$ cat config.mk
export PLATFORM = ihp-sg13g2
export DESIGN_NAME = light_phase_monitor
export DESIGN_NICKNAME = d
export VERILOG_FILES = /design/src/rtl/light_pkg.sv /design/src/rtl/light_tick_gen.sv /design/src/rtl/light_phase_monitor.sv
export SDC_FILE = /design/constraint.sdc
export NUM_CORES = 1
export LEC_CHECK = 0
export ABC_AREA = 1
export ABC_CLOCK_PERIOD_IN_PS = 4650
export BUFFER_PORTS_ARGS = -buffer_cell sg13g2_buf_4
export CORE_ASPECT_RATIO = 1.75
export CORE_MARGIN = 22
export CORE_UTILIZATION = 40
export CTS_CLUSTER_DIAMETER = 40
export DETAILED_ROUTE_END_ITERATION = 6
export GPL_TIMING_DRIVEN = 0
export PLACE_DENSITY_LB_ADDON = 0.3
export SYNTH_ARGS = -nofsm -noshare
export SYNTH_HDL_FRONTEND = slang
export SYNTH_SLANG_ARGS = --single-unit
$ cat constraint.sdc
create_clock -name clk -period 4.65 [get_ports clk]
set_input_delay 0 -clock clk [delete_from_list [all_inputs] [get_ports clk]]
set_output_delay 0 -clock clk [all_outputs]
set_load 0.05 [all_outputs]
$ cat src/rtl/light_pkg.sv
// rtl/light_pkg.sv - shared traffic-light phase codes, defaults and decode helpers
package light_pkg;

    typedef enum logic [2:0] {
        OFF = 3'd0,
        GA  = 3'd1,
        G   = 3'd2,
        Y   = 3'd3,
        R   = 3'd4,
        ILL = 3'd7
    } phase_t;

    localparam int TICK_DIV_DEFAULT = 50_000_000;

    // lamps = {green, arrow, red, yellow}
    function automatic phase_t decode_lamps(input logic [3:0] lamps);
        phase_t p;
        case (lamps)
            4'b0000: p = OFF;
            4'b1100: p = GA;
            4'b1000: p = G;
            4'b0001: p = Y;
            4'b0010: p = R;
            default: p = ILL;
        endcase
        return p;
    endfunction

    function automatic phase_t legal_next(input phase_t p);
        phase_t n;
        case (p)
            OFF:     n = GA;
            GA:      n = G;
            G:       n = Y;
            Y:       n = R;
            R:       n = OFF;
            default: n = ILL;
        endcase
        return n;
    endfunction

endpackage

$ cat src/rtl/light_tick_gen.sv
// rtl/light_tick_gen.sv - prescaler issuing one tick per TICK_DIV clocks
//   clk, rst : clock, asynchronous active-high reset
//   clr      : synchronous clear of the prescaler
//   tick     : high during the last count of each TICK_DIV period
module light_tick_gen #(
    parameter int TICK_DIV = light_pkg::TICK_DIV_DEFAULT
) (
    input  logic clk,
    input  logic rst,
    input  logic clr,
    output logic tick
);

    localparam int CW = (TICK_DIV > 1) ? $clog2(TICK_DIV) : 1;
    localparam logic [CW-1:0] LAST = CW'(TICK_DIV - 1);

    logic [CW-1:0] cnt;

    always_ff @(posedge clk or posedge rst) begin
        if (rst) begin
            cnt <= '0;
        end else if (clr || (cnt == LAST)) begin
            cnt <= '0;
        end else begin
            cnt <= cnt + CW'(1);
        end
    end

    // Tick is still visible in the cycle a clear is requested, so the
    // period ending exactly at a boundary is counted for the old phase.
    assign tick = (cnt == LAST);

endmodule

$ cat src/rtl/light_phase_monitor.sv
// rtl/light_phase_monitor.sv - decodes lamp outputs into phases, reports durations, flags errors
//   clk, rst                 : clock, asynchronous active-high reset
//   green/arrow/red/yellow   : lamp outputs of the light controller
//   phase                    : current decoded phase code
//   rpt_valid/phase/ticks    : one-cycle report of the phase just ended
//   seq_err, pat_err         : one-cycle pulses for out-of-order / illegal pattern
//   err_count                : saturating error count
//   synced                   : a first phase boundary has been seen
module light_phase_monitor
    import light_pkg::*;
#(
    parameter int TICK_DIV = TICK_DIV_DEFAULT,
    parameter int DUR_W    = 8
) (
    input  logic             clk,
    input  logic             rst,
    input  logic             green,
    input  logic             arrow,
    input  logic             red,
    input  logic             yellow,
    output logic [2:0]       phase,
    output logic             rpt_valid,
    output logic [2:0]       rpt_phase,
    output logic [DUR_W-1:0] rpt_ticks,
    output logic             seq_err,
    output logic             pat_err,
    output logic [7:0]       err_count,
    output logic             synced
);

    logic [3:0]       lamp_q;
    phase_t           phase_q,     phase_d;
    phase_t           dec;
    logic             boundary;
    logic             tick;
    logic [DUR_W-1:0] tick_cnt_q,  tick_cnt_d, tick_cnt_inc;
    logic             synced_q,    synced_d;
    logic             rpt_valid_q, rpt_valid_d;
    logic [2:0]       rpt_phase_q, rpt_phase_d;
    logic [DUR_W-1:0] rpt_ticks_q, rpt_ticks_d;
    logic             seq_err_q,   seq_err_d;
    logic             pat_err_q,   pat_err_d;
    logic [7:0]       err_count_q, err_count_d;

    assign dec      = decode_lamps(lamp_q);
    assign boundary = (dec != phase_q);

    light_tick_gen #(
        .TICK_DIV(TICK_DIV)
    ) u_tick_gen (
        .clk (clk),
        .rst (rst),
        .clr (boundary),
        .tick(tick)
    );

    // Includes a tick landing on this very edge so a report covers
    // floor(length / TICK_DIV) complete periods.
    assign tick_cnt_inc = (tick && (tick_cnt_q != {DUR_W{1'b1}}))
                        ? tick_cnt_q + DUR_W'(1) : tick_cnt_q;

    always_comb begin
        phase_d     = phase_q;
        synced_d    = synced_q;
        tick_cnt_d  = tick_cnt_inc;
        rpt_valid_d = 1'b0;
        rpt_phase_d = rpt_phase_q;
        rpt_ticks_d = rpt_ticks_q;
        seq_err_d   = 1'b0;
        pat_err_d   = 1'b0;
        err_count_d = err_count_q;

        if (boundary) begin
            phase_d    = dec;
            tick_cnt_d = '0;
            if (!synced_q) begin
                // Phase in progress at reset has unknown length: just sync.
                synced_d = 1'b1;
            end else if ((phase_q != ILL) && (dec != ILL)) begin
                rpt_valid_d = 1'b1;
                rpt_phase_d = phase_q;
                rpt_ticks_d = tick_cnt_inc;
                seq_err_d   = (dec != legal_next(phase_q));
            end
            // Leaving ILL falls through with no report and no check.
            pat_err_d = (dec == ILL);
        end

        if ((seq_err_d || pat_err_d) && (err_count_q != 8'hFF)) begin
            err_count_d = err_count_q + 8'd1;
        end
    end

    always_ff @(posedge clk or posedge rst) begin
        if (rst) begin
            lamp_q      <= '0;
            phase_q     <= OFF;
            synced_q    <= 1'b0;
            tick_cnt_q  <= '0;
            rpt_valid_q <= 1'b0;
            rpt_phase_q <= '0;
            rpt_ticks_q <= '0;
            seq_err_q   <= 1'b0;
            pat_err_q   <= 1'b0;
            err_count_q <= '0;
        end else begin
            lamp_q      <= {green, arrow, red, yellow};
            phase_q     <= phase_d;
            synced_q    <= synced_d;
            tick_cnt_q  <= tick_cnt_d;
            rpt_valid_q <= rpt_valid_d;
            rpt_phase_q <= rpt_phase_d;
            rpt_ticks_q <= rpt_ticks_d;
            seq_err_q   <= seq_err_d;
            pat_err_q   <= pat_err_d;
            err_count_q <= err_count_d;
        end
    end

    assign phase     = phase_q;
    assign synced    = synced_q;
    assign rpt_valid = rpt_valid_q;
    assign rpt_phase = rpt_phase_q;
    assign rpt_ticks = rpt_ticks_q;
    assign seq_err   = seq_err_q;
    assign pat_err   = pat_err_q;
    assign err_count = err_count_q;

endmodule

==> metrics.txt, run 1 <==
# TYPE chip_impl_metric gauge
chip_impl_metric{name="fp.dieArea",unit="µm²"} 25310
chip_impl_metric{name="place.detailed.hpwl",unit="mm"} 6.728
chip_impl_metric{name="tightestPinTransition",unit="ns"} 0.2559
chip_impl_metric{name="synth_top_area_share",unit="%"} 60.48
chip_impl_metric{name="final-max-slew-violation-count",unit=""} 0
chip_impl_metric{name="cts_inserted_buffers",unit=""} 17
chip_impl_metric{name="p_leak",unit="nW"} 422.2
chip_impl_metric{name="floorplan.rows",unit=""} 39
chip_impl_metric{name="final-setup-viol-count",unit=""} 0
chip_impl_metric{name="clock_tree.buffer_depth",unit=""} 2
chip_impl_info{name="cts_tree",value="done"} 1
chip_impl_info{name="path_class",value="flip-flop to flip-flop"} 1
chip_impl_info{name="failed_checks",value="fanout limit"} 1
chip_impl_metric{name="dr.pass1.iters",unit=""} 4
chip_impl_metric{name="gp_routability_congestion",unit=""} 0.4895
chip_impl_metric{name="insertion_delay",unit="ns"} 0.29
chip_impl_metric{name="sequential_cell_area_fraction_in_the_yosys_report",unit="%"} 60.48
chip_impl_metric{name="net_total_in_the_final_layout",unit=""} 381
chip_impl_metric{name="height_of_the_chip",unit="µm"} 194.6
chip_impl_metric{name="clock_tree.htree_level_count",unit=""} 4
chip_impl_info{name="worstHoldPathType",value="input pin to flip-flop"} 1
chip_impl_metric{name="synth.net_count",unit=""} 312
chip_impl_metric{name="finalClockSkew",unit="ns"} 0.007573
chip_impl_info{name="hp-start",value="arrow"} 1
chip_impl_metric{name="r2r_slack",unit="ns"} 2.53
chip_impl_info{name="critPathLaunchType",value="flip-flop"} 1
chip_impl_metric{name="taps",unit=""} 0
chip_impl_metric{name="pins_over_their_fanout_limit",unit=""} 1
chip_impl_metric{name="diodes_inserted",unit=""} 0
chip_impl_metric{name="area_delta_synth_final",unit="%"} 26.50
chip_impl_metric{name="routed_wirelength",unit="mm"} 8.557
chip_impl_metric{name="gr-total-overflow",unit=""} 0
chip_impl_metric{name="maxCapViolCount",unit=""} 0
chip_impl_metric{name="die_width",unit="µm"} 130.1
chip_impl_metric{name="detailroute.wirelength.metal3",unit="mm"} 3.158
chip_impl_metric{name="worstHoldPathCells",unit=""} 2
chip_impl_info{name="crit_path_end_kind",value="flip-flop"} 1
chip_impl_metric{name="metal2_wirelength",unit="mm"} 5.231
chip_impl_metric{name="synth_seq_cells",unit=""} 64
chip_impl_metric{name="required",unit="ns"} 4.82
chip_impl_metric{name="vdd_drop_max",unit="mV"} 1.589
chip_impl_metric{name="first_global_vias",unit=""} 2288
chip_impl_metric{name="start_util",unit="%"} 40.93
chip_impl_metric{name="hold_violations",unit=""} 0
chip_impl_metric{name="netlist_area",unit="µm²"} 5184
chip_impl_info{name="holdPathEnd",value="lamp_q[2]"} 1
chip_impl_metric{name="final_layout_size_suffix_gt1_share",unit="%"} 17.16
chip_impl_metric{name="critical_path.max_fanout",unit=""} 8
chip_impl_info{name="netlist.top_cell.by_area",value="dfrbpq_1"} 1
chip_impl_metric{name="coreArea",unit="µm²"} 12670
chip_impl_metric{name="post_cts_resize_count",unit=""} 0
chip_impl_metric{name="synth_cell_type_count",unit=""} 27
chip_impl_info{name="grt_setup_unrepaired",value="false"} 1
chip_impl_info{name="postSynth.topFlopCell",value="dfrbpq_1"} 1
chip_impl_metric{name="post_synth_inst_count",unit=""} 306
chip_impl_info{name="worst_r2r_endpoint",value="err_count[5]"} 1
chip_impl_metric{name="worst_r2r_path_depth",unit=""} 15
chip_impl_metric{name="drt_drc_violations_left",unit=""} 0
chip_impl_metric{name="filler_cell_count",unit=""} 730
chip_impl_metric{name="yosysWarningCount",unit=""} 1
chip_impl_metric{name="num_vias",unit=""} 2145
chip_impl_metric{name="layout_worst_path_cycle_share",unit="%"} 45.61
chip_impl_metric{name="clk_pin_slew_worst_setup_hold_paths",unit="ns"} 0.03
chip_impl_metric{name="power_density",unit="nW/µm²"} 278.6
chip_impl_info{name="post-synth-top-count-cell",value="dfrbpq_1"} 1
chip_impl_metric{name="post_cts.repair.setup_buffers",unit=""} 0
chip_impl_metric{name="grt_max_degree",unit=""} 17
chip_impl_metric{name="number_of_drc_violations_after_detailed_routing_iteration_0",unit=""} 89
chip_impl_metric{name="grt_pass1_wl",unit="mm"} 14.41
chip_impl_metric{name="vias_per_cell",unit=""} 5.751
chip_impl_info{name="yosys-top-cells-count",value="dfrbpq_1, nor2_1, inv_1, nand2_1, nor3_1"} 1
chip_impl_info{name="outcome",value="finished, violations left"} 1
chip_impl_metric{name="fin_util",unit="%"} 51.77
chip_impl_metric{name="min_period",unit="ns"} 2.121
chip_impl_metric{name="clkSinkCount",unit=""} 64
chip_impl_metric{name="route.detailed.wl_per_inst",unit="µm"} 22.94
chip_impl_metric{name="initial_antenna_violation_count",unit=""} 0
chip_impl_metric{name="port_buffer_count",unit=""} 31
chip_impl_metric{name="maxClockFrequency",unit="GHz"} 0.4715
chip_impl_metric{name="timing.max_slew.rel_slack",unit="%"} 89.80
chip_impl_info{name="crit-reg2reg-launch",value="lamp_q[3]"} 1
chip_impl_metric{name="worst-endpoint-arrival",unit="ns"} 2.29
chip_impl_metric{name="final_sum_of_negative_setup_slack",unit="ns"} 0
chip_impl_metric{name="length_of_routed_metal4_wiring",unit="µm"} 167
chip_impl_metric{name="syn-mean-instance-area",unit="µm²"} 16.94
chip_impl_metric{name="ctsHoldBuffers",unit=""} 4
chip_impl_metric{name="ioPinCount",unit=""} 32
chip_impl_info{name="ctsRootBufferMaster",value="buf_8"} 1
chip_impl_metric{name="gr-usage-all-layers",unit="%"} 5.161
chip_impl_metric{name="postRouteAntennaNets",unit=""} 0
chip_impl_info{name="ys_top_cells_by_area",value="dfrbpq_1, nor2_1, nand2_1"} 1
==> sequential cells by signal (all words and copies together) (netlist names) <==
signal / cells
phase: 3
u_tick_gen.cnt: 26
rpt_phase: 3
lamp_q: 4
err_count: 8
tick_cnt_q: 8
seq_err: 1
synced: 1
rpt_valid: 1
rpt_ticks: 8
pat_err: 1
==> metal layers <==
metal	GRT usage [%]	part of all wire (%)	vias to the layer above
Metal1	-	-	1168
Metal5	0	0	-
Metal4	0	2.0	0
Metal2	14.84	61	952
Metal3	6.832	37	25
==> cells by family after synthesis <==
kind of cell / count (synthesis) / share of synthesized area [%]
AOI/OAI and AO/OA: 23 / 4.130
xor gates and xnor gates: 14 / 3.920
buffers and inverters: 44 / 4.830
DFF: 64 / 60.48
and+or+nand+nor: 161 / 26.64
==> metrics by stage <==
step	hold slack (ns)	worst slack [ns]	cells	power [mW]	cell area, µm²
4_1_cts	0.1507	2.488	373	1.843	6557
3_3_place_gp	0.09202	2.725	337	1.129	5634
3_5_place_dp	0.09244	2.518	352	1.136	5743
5_1_grt	0.1403	2.216	373	1.886	6557
6_report	0.1734	2.529	373	1.827	6557
2_1_floorplan	0.03223	3.061	306	1.027	5184
==> cells in the final DEF (no fill, tap or decap), types with 5 or more instances in the layout <==
| cell type | netlist | final |
|---|---|---|
| dfrbpq_1 | 64 | 64 |
| nor2_1 | 55 | 55 |
| inv_1 | 39 | 39 |
| nand2_1 | 34 | 34 |
| buf_4 | 0 | 31 |
| nor3_1 | 20 | 20 |
| buf_1 | 3 | 18 |
| buf_16 | 0 | 16 |
| nand3_1 | 11 | 11 |
| xnor2_1 | 11 | 11 |
| a21oi_1 | 11 | 11 |
| o21ai_1 | 10 | 10 |
| nor2b_1 | 7 | 7 |
| nand2b_1 | 7 | 7 |
| nor3_2 | 5 | 5 |
==> power breakdown <==
part | total [mW] | internal, mW | switching, mW
Clock | 0.701 | 0.513 | 0.187
Combinational | 0.269 | 0.0973 | 0.172
Sequential | 0.857 | 0.828 | 0.0289
==> worst max path at each step <==
| stage | from | cells after the start | end | slack [ns] |
|---|---|---|---|---|
| after floorplan | u_tick_gen.cnt[0] | 11 | u_tick_gen.cnt[25] | 3.06 |
| after global placement | lamp_q[3] | 14 | err_count[5] | 2.72 |
| after detailed placement | lamp_q[3] | 15 | err_count[5] | 2.52 |
| after CTS | lamp_q[3] | 15 | err_count[5] | 2.49 |
| after global routing | lamp_q[3] | 15 | err_count[5] | 2.22 |
| final | lamp_q[3] | 15 | err_count[5] | 2.53 |
==> worst max-delay path, cell delays in order, from the launching register on <==
cell and delay [ns]:
dfrbpq_1 0.18, inv_1 0.05, nor3_1 0.17, a22oi_1 0.19, xnor2_1 0.13, nand3_1 0.05
buf_2 0.08, buf_1 0.17, inv_1 0.14, nor2b_2 0.14, nand2_1 0.14, nand2b_1 0.11
nand2_1 0.14, inv_1 0.12, nand2_1 0.08, xnor2_1 0.10
==> area by class of cell <==
cell class	instances	area, µm²	area share [%]
sequential	64	3135	47.81
multi-input combinational	198	1798	27.42
clock buffer	17	749.3	11.43
timing repair buffer	50	624.2	9.519
inverter	40	219.5	3.348
buffer	4	30.84	0.4704
Power figures use the tool's default switching activity.
==> inputs of run 2 (changes only) <==
--- a/config.mk
+++ b/config.mk
@@ -6,7 +6,7 @@
 export NUM_CORES = 1
 export LEC_CHECK = 0
 export ABC_AREA = 1
-export ABC_CLOCK_PERIOD_IN_PS = 4650
+export ABC_CLOCK_PERIOD_IN_PS = 1900
 export BUFFER_PORTS_ARGS = -buffer_cell sg13g2_buf_4
 export CORE_ASPECT_RATIO = 1.75
 export CORE_MARGIN = 22
==> constraint.sdc (replaced) <==
create_clock -name clk -period 1.9 [get_ports clk]
set_input_delay 0 -clock clk [delete_from_list [all_inputs] [get_ports clk]]
set_output_delay 0 -clock clk [all_outputs]
set_load 0.05 [all_outputs]
==> run 2 against run 1 <==
Net effect:
- the run still ends with fanout limit unresolved
- cell count rose by 5.1%
- wire length is 1.9% higher
- sequential power increased by 150%
- core utilization up 1.5 points
- first-iteration DRC count is 17% lower
- total power increased by 150%
- register-to-register slack worse by 2.4 ns
- non-clock buffer count increased by 19
- largest power group unchanged
- highest routed layer unchanged
==> metrics.txt, run 2 (synthesized netlist as in run 1, its figures left out) <==
# TYPE chip_impl_metric gauge
chip_impl_info{name="outcome",value="finished, violations left"} 1
chip_impl_info{name="failed_checks",value="fanout limit"} 1
chip_impl_metric{name="place.detailed.hpwl",unit="mm"} 6.728
chip_impl_metric{name="route.detailed.wl_per_inst",unit="µm"} 22.25
chip_impl_metric{name="clock_tree.buffer_depth",unit=""} 2
chip_impl_metric{name="start_util",unit="%"} 40.93
chip_impl_metric{name="num_vias",unit=""} 2219
chip_impl_metric{name="insertion_delay",unit="ns"} 0.29
chip_impl_metric{name="clkSinkCount",unit=""} 64
chip_impl_info{name="path_common_cell",value="nor3_2"} 1
chip_impl_metric{name="tightestPinTransition",unit="ns"} 0.2429
chip_impl_metric{name="gr-usage-all-layers",unit="%"} 5.184
chip_impl_metric{name="vdd_drop_max",unit="mV"} 5.311
chip_impl_metric{name="min_period",unit="ns"} 1.728
chip_impl_metric{name="floorplan.rows",unit=""} 39
chip_impl_metric{name="grt_pass1_wl",unit="mm"} 14.49
chip_impl_metric{name="clk_pin_slew_worst_setup_hold_paths",unit="ns"} 0.03
chip_impl_metric{name="finalClockSkew",unit="ns"} 0.004366
chip_impl_metric{name="postLayoutCellArea",unit="µm²"} 6751
chip_impl_info{name="worstHoldPathType",value="input pin to flip-flop"} 1
chip_impl_metric{name="combinational_fraction_of_design_power",unit="%"} 15.0
chip_impl_metric{name="ioPinCount",unit=""} 32
chip_impl_metric{name="port_buffer_count",unit=""} 31
chip_impl_metric{name="net_total_in_the_final_layout",unit=""} 400
chip_impl_info{name="path_class",value="flip-flop to flip-flop"} 1
chip_impl_metric{name="power_frac_clock",unit="%"} 38.2
chip_impl_info{name="crit_path_end_kind",value="flip-flop"} 1
chip_impl_metric{name="vias_per_cell",unit=""} 5.661
chip_impl_metric{name="cts_inserted_buffers",unit=""} 17
chip_impl_metric{name="number_of_drc_violations_after_detailed_routing_iteration_0",unit=""} 74
chip_impl_metric{name="routed_wirelength",unit="mm"} 8.723
chip_impl_metric{name="power",unit="mW"} 4.485
chip_impl_info{name="layout.cells.most_common",value="dfrbpq_1"} 1
chip_impl_metric{name="final-max-slew-violation-count",unit=""} 0
chip_impl_metric{name="power.share.switching",unit="%"} 21.24
chip_impl_metric{name="final-setup-viol-count",unit=""} 0
chip_impl_metric{name="clock_tree.htree_level_count",unit=""} 4
chip_impl_metric{name="height_of_the_chip",unit="µm"} 194.6
chip_impl_metric{name="die_width",unit="µm"} 130.1
chip_impl_metric{name="placed_area",unit="µm²"} 5743
chip_impl_metric{name="worst-endpoint-arrival",unit="ns"} 1.90
chip_impl_metric{name="largest_register_ffs",unit=""} 26
chip_impl_metric{name="coreArea",unit="µm²"} 12670
chip_impl_metric{name="gr-total-overflow",unit=""} 0
chip_impl_metric{name="power_density",unit="nW/µm²"} 664.2
chip_impl_metric{name="timing.max_slew.rel_slack",unit="%"} 90.31
chip_impl_info{name="mostFrequentLayoutCells",value="dfrbpq_1, nor2_1, inv_1"} 1
chip_impl_metric{name="regArea",unit="µm²"} 3137
chip_impl_metric{name="p_leak",unit="nW"} 413.5
chip_impl_metric{name="initial_antenna_violation_count",unit=""} 0
chip_impl_metric{name="layout_worst_path_cycle_share",unit="%"} 90.97
chip_impl_info{name="cts_tree",value="done"} 1
chip_impl_metric{name="multiInputGateArea",unit="µm²"} 1827
chip_impl_metric{name="gp_routability_congestion",unit=""} 0.4895
chip_impl_metric{name="fp.dieArea",unit="µm²"} 25310
chip_impl_metric{name="hold_violations",unit=""} 0
chip_impl_metric{name="flop_pwr_share",unit="%"} 46.8
chip_impl_metric{name="sw_pwr",unit="mW"} 0.9526
chip_impl_info{name="ctsRootBufferMaster",value="buf_8"} 1
chip_impl_info{name="worstPathCellList",value="nand2_2 > nor3_2 > nand4_1 > buf_4 > nor3_2 > nand3_1 > nor3_2 > nand3_1 > buf_4 > nor3_2 > nand2_2 > nand2_1 > nor2b_2"} 1
chip_impl_metric{name="maxCapViolCount",unit=""} 0
chip_impl_metric{name="critical_path.max_fanout",unit=""} 4
chip_impl_metric{name="first_global_vias",unit=""} 2307
chip_impl_metric{name="dr.pass1.iters",unit=""} 4
chip_impl_metric{name="required",unit="ns"} 2.07
chip_impl_info{name="grt_setup_unrepaired",value="false"} 1
chip_impl_info{name="largest_register_by_flop_count",value="u_tick_gen.cnt"} 1
chip_impl_metric{name="taps",unit=""} 0
chip_impl_metric{name="maxClockFrequency",unit="GHz"} 0.5786
chip_impl_metric{name="cp_slowest_stage_delay",unit="ns"} 0.19
chip_impl_info{name="critical_path.slowest_cell",value="dfrbpq_1"} 1
chip_impl_metric{name="final_layout_size_suffix_gt1_share",unit="%"} 19.64
chip_impl_metric{name="grt_max_degree",unit=""} 17
chip_impl_info{name="critPathLaunchType",value="flip-flop"} 1
chip_impl_metric{name="filler_cell_count",unit=""} 719
chip_impl_metric{name="area_delta_synth_final",unit="%"} 30.24
chip_impl_metric{name="postRouteAntennaNets",unit=""} 0
chip_impl_metric{name="pins_over_their_fanout_limit",unit=""} 1
chip_impl_metric{name="diodes_inserted",unit=""} 0
chip_impl_metric{name="drt_drc_violations_left",unit=""} 0
chip_impl_metric{name="internal-power",unit="mW"} 3.532
[run 2: through the flow]
stage | hold slack, ns | setup TNS (ns) | std cells | utilization, % | worst slack (ns)
floorplan | 0.03223 | 0 | 306 | - | 0.3111
global placement | 0.09202 | -0.04762 | 337 | 44.48 | -0.02517
detailed placement | 0.09244 | -1.741 | 352 | 45.34 | -0.2317
CTS | 0.1507 | 0 | 375 | 52.07 | 0.003362
global route | 0.1406 | 0 | 392 | 53.30 | 0.002601
finish | 0.1733 | 0 | 392 | 53.30 | 0.1716
[run 2: per-layer routing]
metal	track usage, %	up-vias	wire, µm
Metal1	-	1208	-
Metal2	14.93	993	5437
Metal3	6.846	18	3208
Metal4	0	0	77
Metal5	0	-	0
[run 2: cell type report]
cell class / instances / share of cell area, %
Sequential cell: 64 / 46.47
Timing Repair Buffer: 69 / 11.64
Multi-Input combinational cell: 198 / 27.06
Buffer: 4 / 0.4569
Clock buffer: 17 / 11.10
Inverter: 40 / 3.279
[run 2: worst max-delay path, delay by kind of cell, from the launching register on]
kind | cells | cell delay [ns]
AND/OR/NAND/NOR | 11 | 1.21
flip-flops | 1 | 0.19
buffers and inverters | 2 | 0.21
[run 2: power groups by stage]
stage,registers (mW),logic (mW),clock network (mW)
after floorplan,2.34,0.169,0
after global placement,2.11,0.649,0
after detailed placement,2.11,0.667,0
after CTS,2.10,0.677,1.74
after global routing,2.11,0.727,1.79
final,2.10,0.673,1.71
[run 2: timing repair]
| item | 4_1_cts | 5_1_grt |
|---|---|---|
| hold buffers | 4 | 0 |
| setup endpoints to repair | 35 | 42 |
| hold endpoints to repair | 4 | 0 |
| pin swaps | 2 | 8 |
| resized for setup | 4 | 8 |
| setup buffers | 2 | 17 |
[run 2: final timing paths]
check                                       start                  to  slack (ns)  cells past startpoint
min in group asynchronous                     rst   u_tick_gen.cnt[4]        0.28                      4
max in group asynchronous                     rst   u_tick_gen.cnt[0]        1.04                      6
worst min-delay path                        arrow           lamp_q[2]        0.17                      2
worst max-delay path            u_tick_gen.cnt[1]  u_tick_gen.cnt[25]        0.17                     13
worst min register to register  u_tick_gen.cnt[0]   u_tick_gen.cnt[0]        0.26                      1
worst max register to register  u_tick_gen.cnt[1]  u_tick_gen.cnt[25]        0.17                     13
==> inputs of run 3 (changes only) <==
--- a/config.mk
+++ b/config.mk
@@ -8,6 +8,8 @@
 export ABC_AREA = 1
 export ABC_CLOCK_PERIOD_IN_PS = 1900
 export BUFFER_PORTS_ARGS = -buffer_cell sg13g2_buf_4
+export CELL_PAD_IN_SITES_DETAIL_PLACEMENT = 0
+export CELL_PAD_IN_SITES_GLOBAL_PLACEMENT = 1
 export CORE_ASPECT_RATIO = 1.75
 export CORE_MARGIN = 22
 export CORE_UTILIZATION = 40
==> run 3 against run 2 <==
Net effect:
- the flow still finishes with violations (fanout limit)
- sequential power barely moved
- clock skew rose by 0.0012 ns
- core utilization fell by 0.32 points
- sequential share of layout area rose by 0.25 points
- critical path depth did not move
- cell area fell by 0.59%
- wire length rose by 0.52%
- via count fell by 3.1%
- clock power barely moved
- largest cell class unchanged
==> metrics.txt, run 3 (synthesized netlist as in run 1, its figures left out) <==
# TYPE chip_impl_metric gauge
chip_impl_metric{name="vdd_drop_max",unit="mV"} 7.872
chip_impl_info{name="worst_r2r_endpoint",value="u_tick_gen.cnt[25]"} 1
chip_impl_metric{name="layout_worst_path_cycle_share",unit="%"} 92.94
chip_impl_metric{name="start_util",unit="%"} 40.93
chip_impl_metric{name="grtUsagemetal3",unit="%"} 6.791
chip_impl_info{name="cts_tree",value="done"} 1
chip_impl_metric{name="port_buffer_count",unit=""} 31
chip_impl_metric{name="area_delta_synth_final",unit="%"} 29.47
chip_impl_metric{name="length_of_routed_metal4_wiring",unit="µm"} 115
chip_impl_metric{name="grtUsagemetal2",unit="%"} 14.95
chip_impl_metric{name="detailroute.wirelength.metal3",unit="mm"} 3.305
chip_impl_metric{name="insertion_delay",unit="ns"} 0.29
chip_impl_info{name="path_common_cell",value="nor3_2"} 1
chip_impl_info{name="path_class",value="flip-flop to flip-flop"} 1
chip_impl_metric{name="place.detailed.hpwl",unit="mm"} 6.558
chip_impl_metric{name="power_density",unit="nW/µm²"} 668.5
chip_impl_metric{name="flop_pwr_share",unit="%"} 46.7
chip_impl_info{name="critical_path.top_delay_family",value="simple AND/OR/NAND/NOR gates"} 1
chip_impl_metric{name="vias_per_cell",unit=""} 5.544
chip_impl_metric{name="required",unit="ns"} 2.07
chip_impl_metric{name="instances_no_fill",unit=""} 388
chip_impl_metric{name="finalClockSkew",unit="ns"} 0.005607
chip_impl_metric{name="cts_inserted_buffers",unit=""} 17
chip_impl_metric{name="timing.max_slew.rel_slack",unit="%"} 89.81
chip_impl_metric{name="gr-usage-metal4",unit="%"} 0
chip_impl_metric{name="largest_register_ffs",unit=""} 26
chip_impl_info{name="outcome",value="finished, violations left"} 1
chip_impl_info{name="worstHoldPathType",value="input pin to async pin"} 1
chip_impl_metric{name="maxClockFrequency",unit="GHz"} 0.5663
chip_impl_metric{name="final-max-slew-violation-count",unit=""} 0
chip_impl_metric{name="grt_pass1_wl",unit="mm"} 14.23
chip_impl_metric{name="combinational_fraction_of_design_power",unit="%"} 14.8
chip_impl_metric{name="worst-endpoint-arrival",unit="ns"} 1.94
chip_impl_metric{name="maxCapViolCount",unit=""} 0
chip_impl_metric{name="dr.pass1.iters",unit=""} 4
chip_impl_metric{name="taps",unit=""} 0
chip_impl_metric{name="clk_pin_slew_worst_setup_hold_paths",unit="ns"} 0.03
chip_impl_metric{name="internal-power",unit="mW"} 3.526
chip_impl_info{name="global_route.peak_usage_layer",value="Metal2"} 1
chip_impl_metric{name="r2r_slack",unit="ns"} 0.13
chip_impl_metric{name="post-place-cells",unit=""} 352
chip_impl_metric{name="fp.dieArea",unit="µm²"} 25310
chip_impl_metric{name="net_total_in_the_final_layout",unit=""} 396
chip_impl_metric{name="ioPinCount",unit=""} 32
chip_impl_metric{name="power_frac_clock",unit="%"} 38.5
chip_impl_info{name="crit_path_end_kind",value="flip-flop"} 1
chip_impl_metric{name="critPathBufInv",unit=""} 2
chip_impl_metric{name="initial_antenna_violation_count",unit=""} 0
chip_impl_metric{name="placed_area",unit="µm²"} 5743
chip_impl_metric{name="final_layout_size_suffix_gt1_share",unit="%"} 19.07
chip_impl_metric{name="min_period",unit="ns"} 1.766
chip_impl_info{name="critPathLaunchType",value="flip-flop"} 1
chip_impl_metric{name="metal2_wirelength",unit="mm"} 5.348
chip_impl_info{name="largest_register_by_flop_count",value="u_tick_gen.cnt"} 1
chip_impl_metric{name="first_global_vias",unit=""} 2255
chip_impl_metric{name="diodes_inserted",unit=""} 0
chip_impl_info{name="critPathLaunch",value="u_tick_gen.cnt[0]"} 1
chip_impl_metric{name="filler_cell_count",unit=""} 731
chip_impl_metric{name="routed_wirelength",unit="mm"} 8.768
chip_impl_metric{name="die_width",unit="µm"} 130.1
chip_impl_metric{name="height_of_the_chip",unit="µm"} 194.6
chip_impl_metric{name="grt_max_degree",unit=""} 17
chip_impl_metric{name="hold_violations",unit=""} 0
chip_impl_metric{name="num_vias",unit=""} 2151
chip_impl_metric{name="route.detailed.wl_per_inst",unit="µm"} 22.60
chip_impl_metric{name="number_of_drc_violations_after_detailed_routing_iteration_0",unit=""} 70
chip_impl_metric{name="postRouteAntennaNets",unit=""} 0
chip_impl_metric{name="worst_r2r_path_depth",unit=""} 13
chip_impl_metric{name="drt_drc_violations_left",unit=""} 0
chip_impl_metric{name="clkSinkCount",unit=""} 64
chip_impl_metric{name="cp_slowest_stage_delay",unit="ns"} 0.20
chip_impl_metric{name="fin_util",unit="%"} 52.99
chip_impl_metric{name="critical_path.max_fanout",unit=""} 4
chip_impl_metric{name="power.share.switching",unit="%"} 21.40
chip_impl_metric{name="floorplan.rows",unit=""} 39
chip_impl_metric{name="sw_pwr",unit="mW"} 0.9604
chip_impl_info{name="critical_path.slowest_cell",value="dfrbpq_1"} 1
chip_impl_info{name="crit-reg2reg-launch",value="u_tick_gen.cnt[0]"} 1
chip_impl_metric{name="pins_over_their_fanout_limit",unit=""} 1
chip_impl_metric{name="gr-usage-all-layers",unit="%"} 5.173
chip_impl_info{name="ctsRootBufferMaster",value="buf_8"} 1
chip_impl_metric{name="gr-total-overflow",unit=""} 0
chip_impl_metric{name="clock_tree.buffer_depth",unit=""} 2
chip_impl_metric{name="p_leak",unit="nW"} 412.6
chip_impl_info{name="worstPathCellList",value="nand2_2 > nor3_2 > nand4_1 > buf_4 > nor3_2 > nand3_1 > nor3_2 > nand3_1 > buf_4 > nor3_2 > nand2_2 > nand2_1 > nor2b_2"} 1
chip_impl_metric{name="gp_routability_congestion",unit=""} 0.4971
chip_impl_metric{name="postLayoutCellArea",unit="µm²"} 6711
chip_impl_metric{name="tightestPinTransition",unit="ns"} 0.2556
chip_impl_info{name="layout.cells.most_common",value="dfrbpq_1"} 1
chip_impl_metric{name="final-setup-viol-count",unit=""} 0
chip_impl_info{name="failed_checks",value="fanout limit"} 1
chip_impl_metric{name="coreArea",unit="µm²"} 12670
chip_impl_metric{name="hold_ws",unit="ns"} 0.08594
chip_impl_info{name="mostFrequentLayoutCells",value="dfrbpq_1, nor2_1, inv_1"} 1
chip_impl_metric{name="clock_tree.htree_level_count",unit=""} 4
[run 3: how the worst max path moves through the flow]
stage | end | cells past startpoint
5_1_grt | u_tick_gen.cnt[22] | 15
3_5_place_dp | err_count[3] | 15
4_1_cts | err_count[5] | 14
3_3_place_gp | u_tick_gen.cnt[15] | 11
6_report | u_tick_gen.cnt[25] | 13
2_1_floorplan | u_tick_gen.cnt[25] | 11
[run 3: metrics by stage]
step                      worst slack, ns  total power, mW  setup TNS, ns
after floorplan                    0.3111            2.513              0
after detailed placement          -0.2208            2.780         -1.732
after global routing             -0.01204            4.632       -0.02388
after CTS                         0.01794            4.525              0
after global placement           -0.01450            2.766       -0.01865
final                              0.1342            4.487              0
[run 3: worst reg2reg max path, delay by kind of cell, from the launching register on]
kind,cells,stage delay (ns)
buffers and inverters,2,0.21
AND/OR/NAND/NOR,11,1.24
flip-flops,1,0.20
[run 3: power by group through the flow]
stage / combinational [mW] / sequential (mW) / clock (mW)
6_report: 0.664 / 2.10 / 1.73
5_1_grt: 0.717 / 2.11 / 1.80
4_1_cts: 0.676 / 2.10 / 1.75
3_5_place_dp: 0.668 / 2.11 / 0
3_3_place_gp: 0.652 / 2.11 / 0
2_1_floorplan: 0.169 / 2.34 / 0
[run 3: layout make-up]
cell class / count / area [µm²] / area share, %
Clock buffer: 17 / 749.3 / 11.17
Buffer: 4 / 30.84 / 0.4596
Multi-Input combinational cell: 198 / 1825 / 27.20
Sequential cell: 64 / 3135 / 46.72
Inverter: 40 / 221.4 / 3.298
Timing Repair Buffer: 65 / 749.3 / 11.17
[run 3: layer usage]
metal / vias to the layer above / share of wire [%]
Metal3: 12 / 38
Metal5: - / 0
Metal2: 945 / 61
Metal1: 1194 / -
Metal4: 0 / 1.3
[run 3: repair_timing]
item	4_1_cts	5_1_grt
pin swaps	2	7
hold endpoints to repair	4	0
setup buffers	2	13
hold buffers	4	0
endpoints found under the setup margin	31	35
resized for setup	3	5
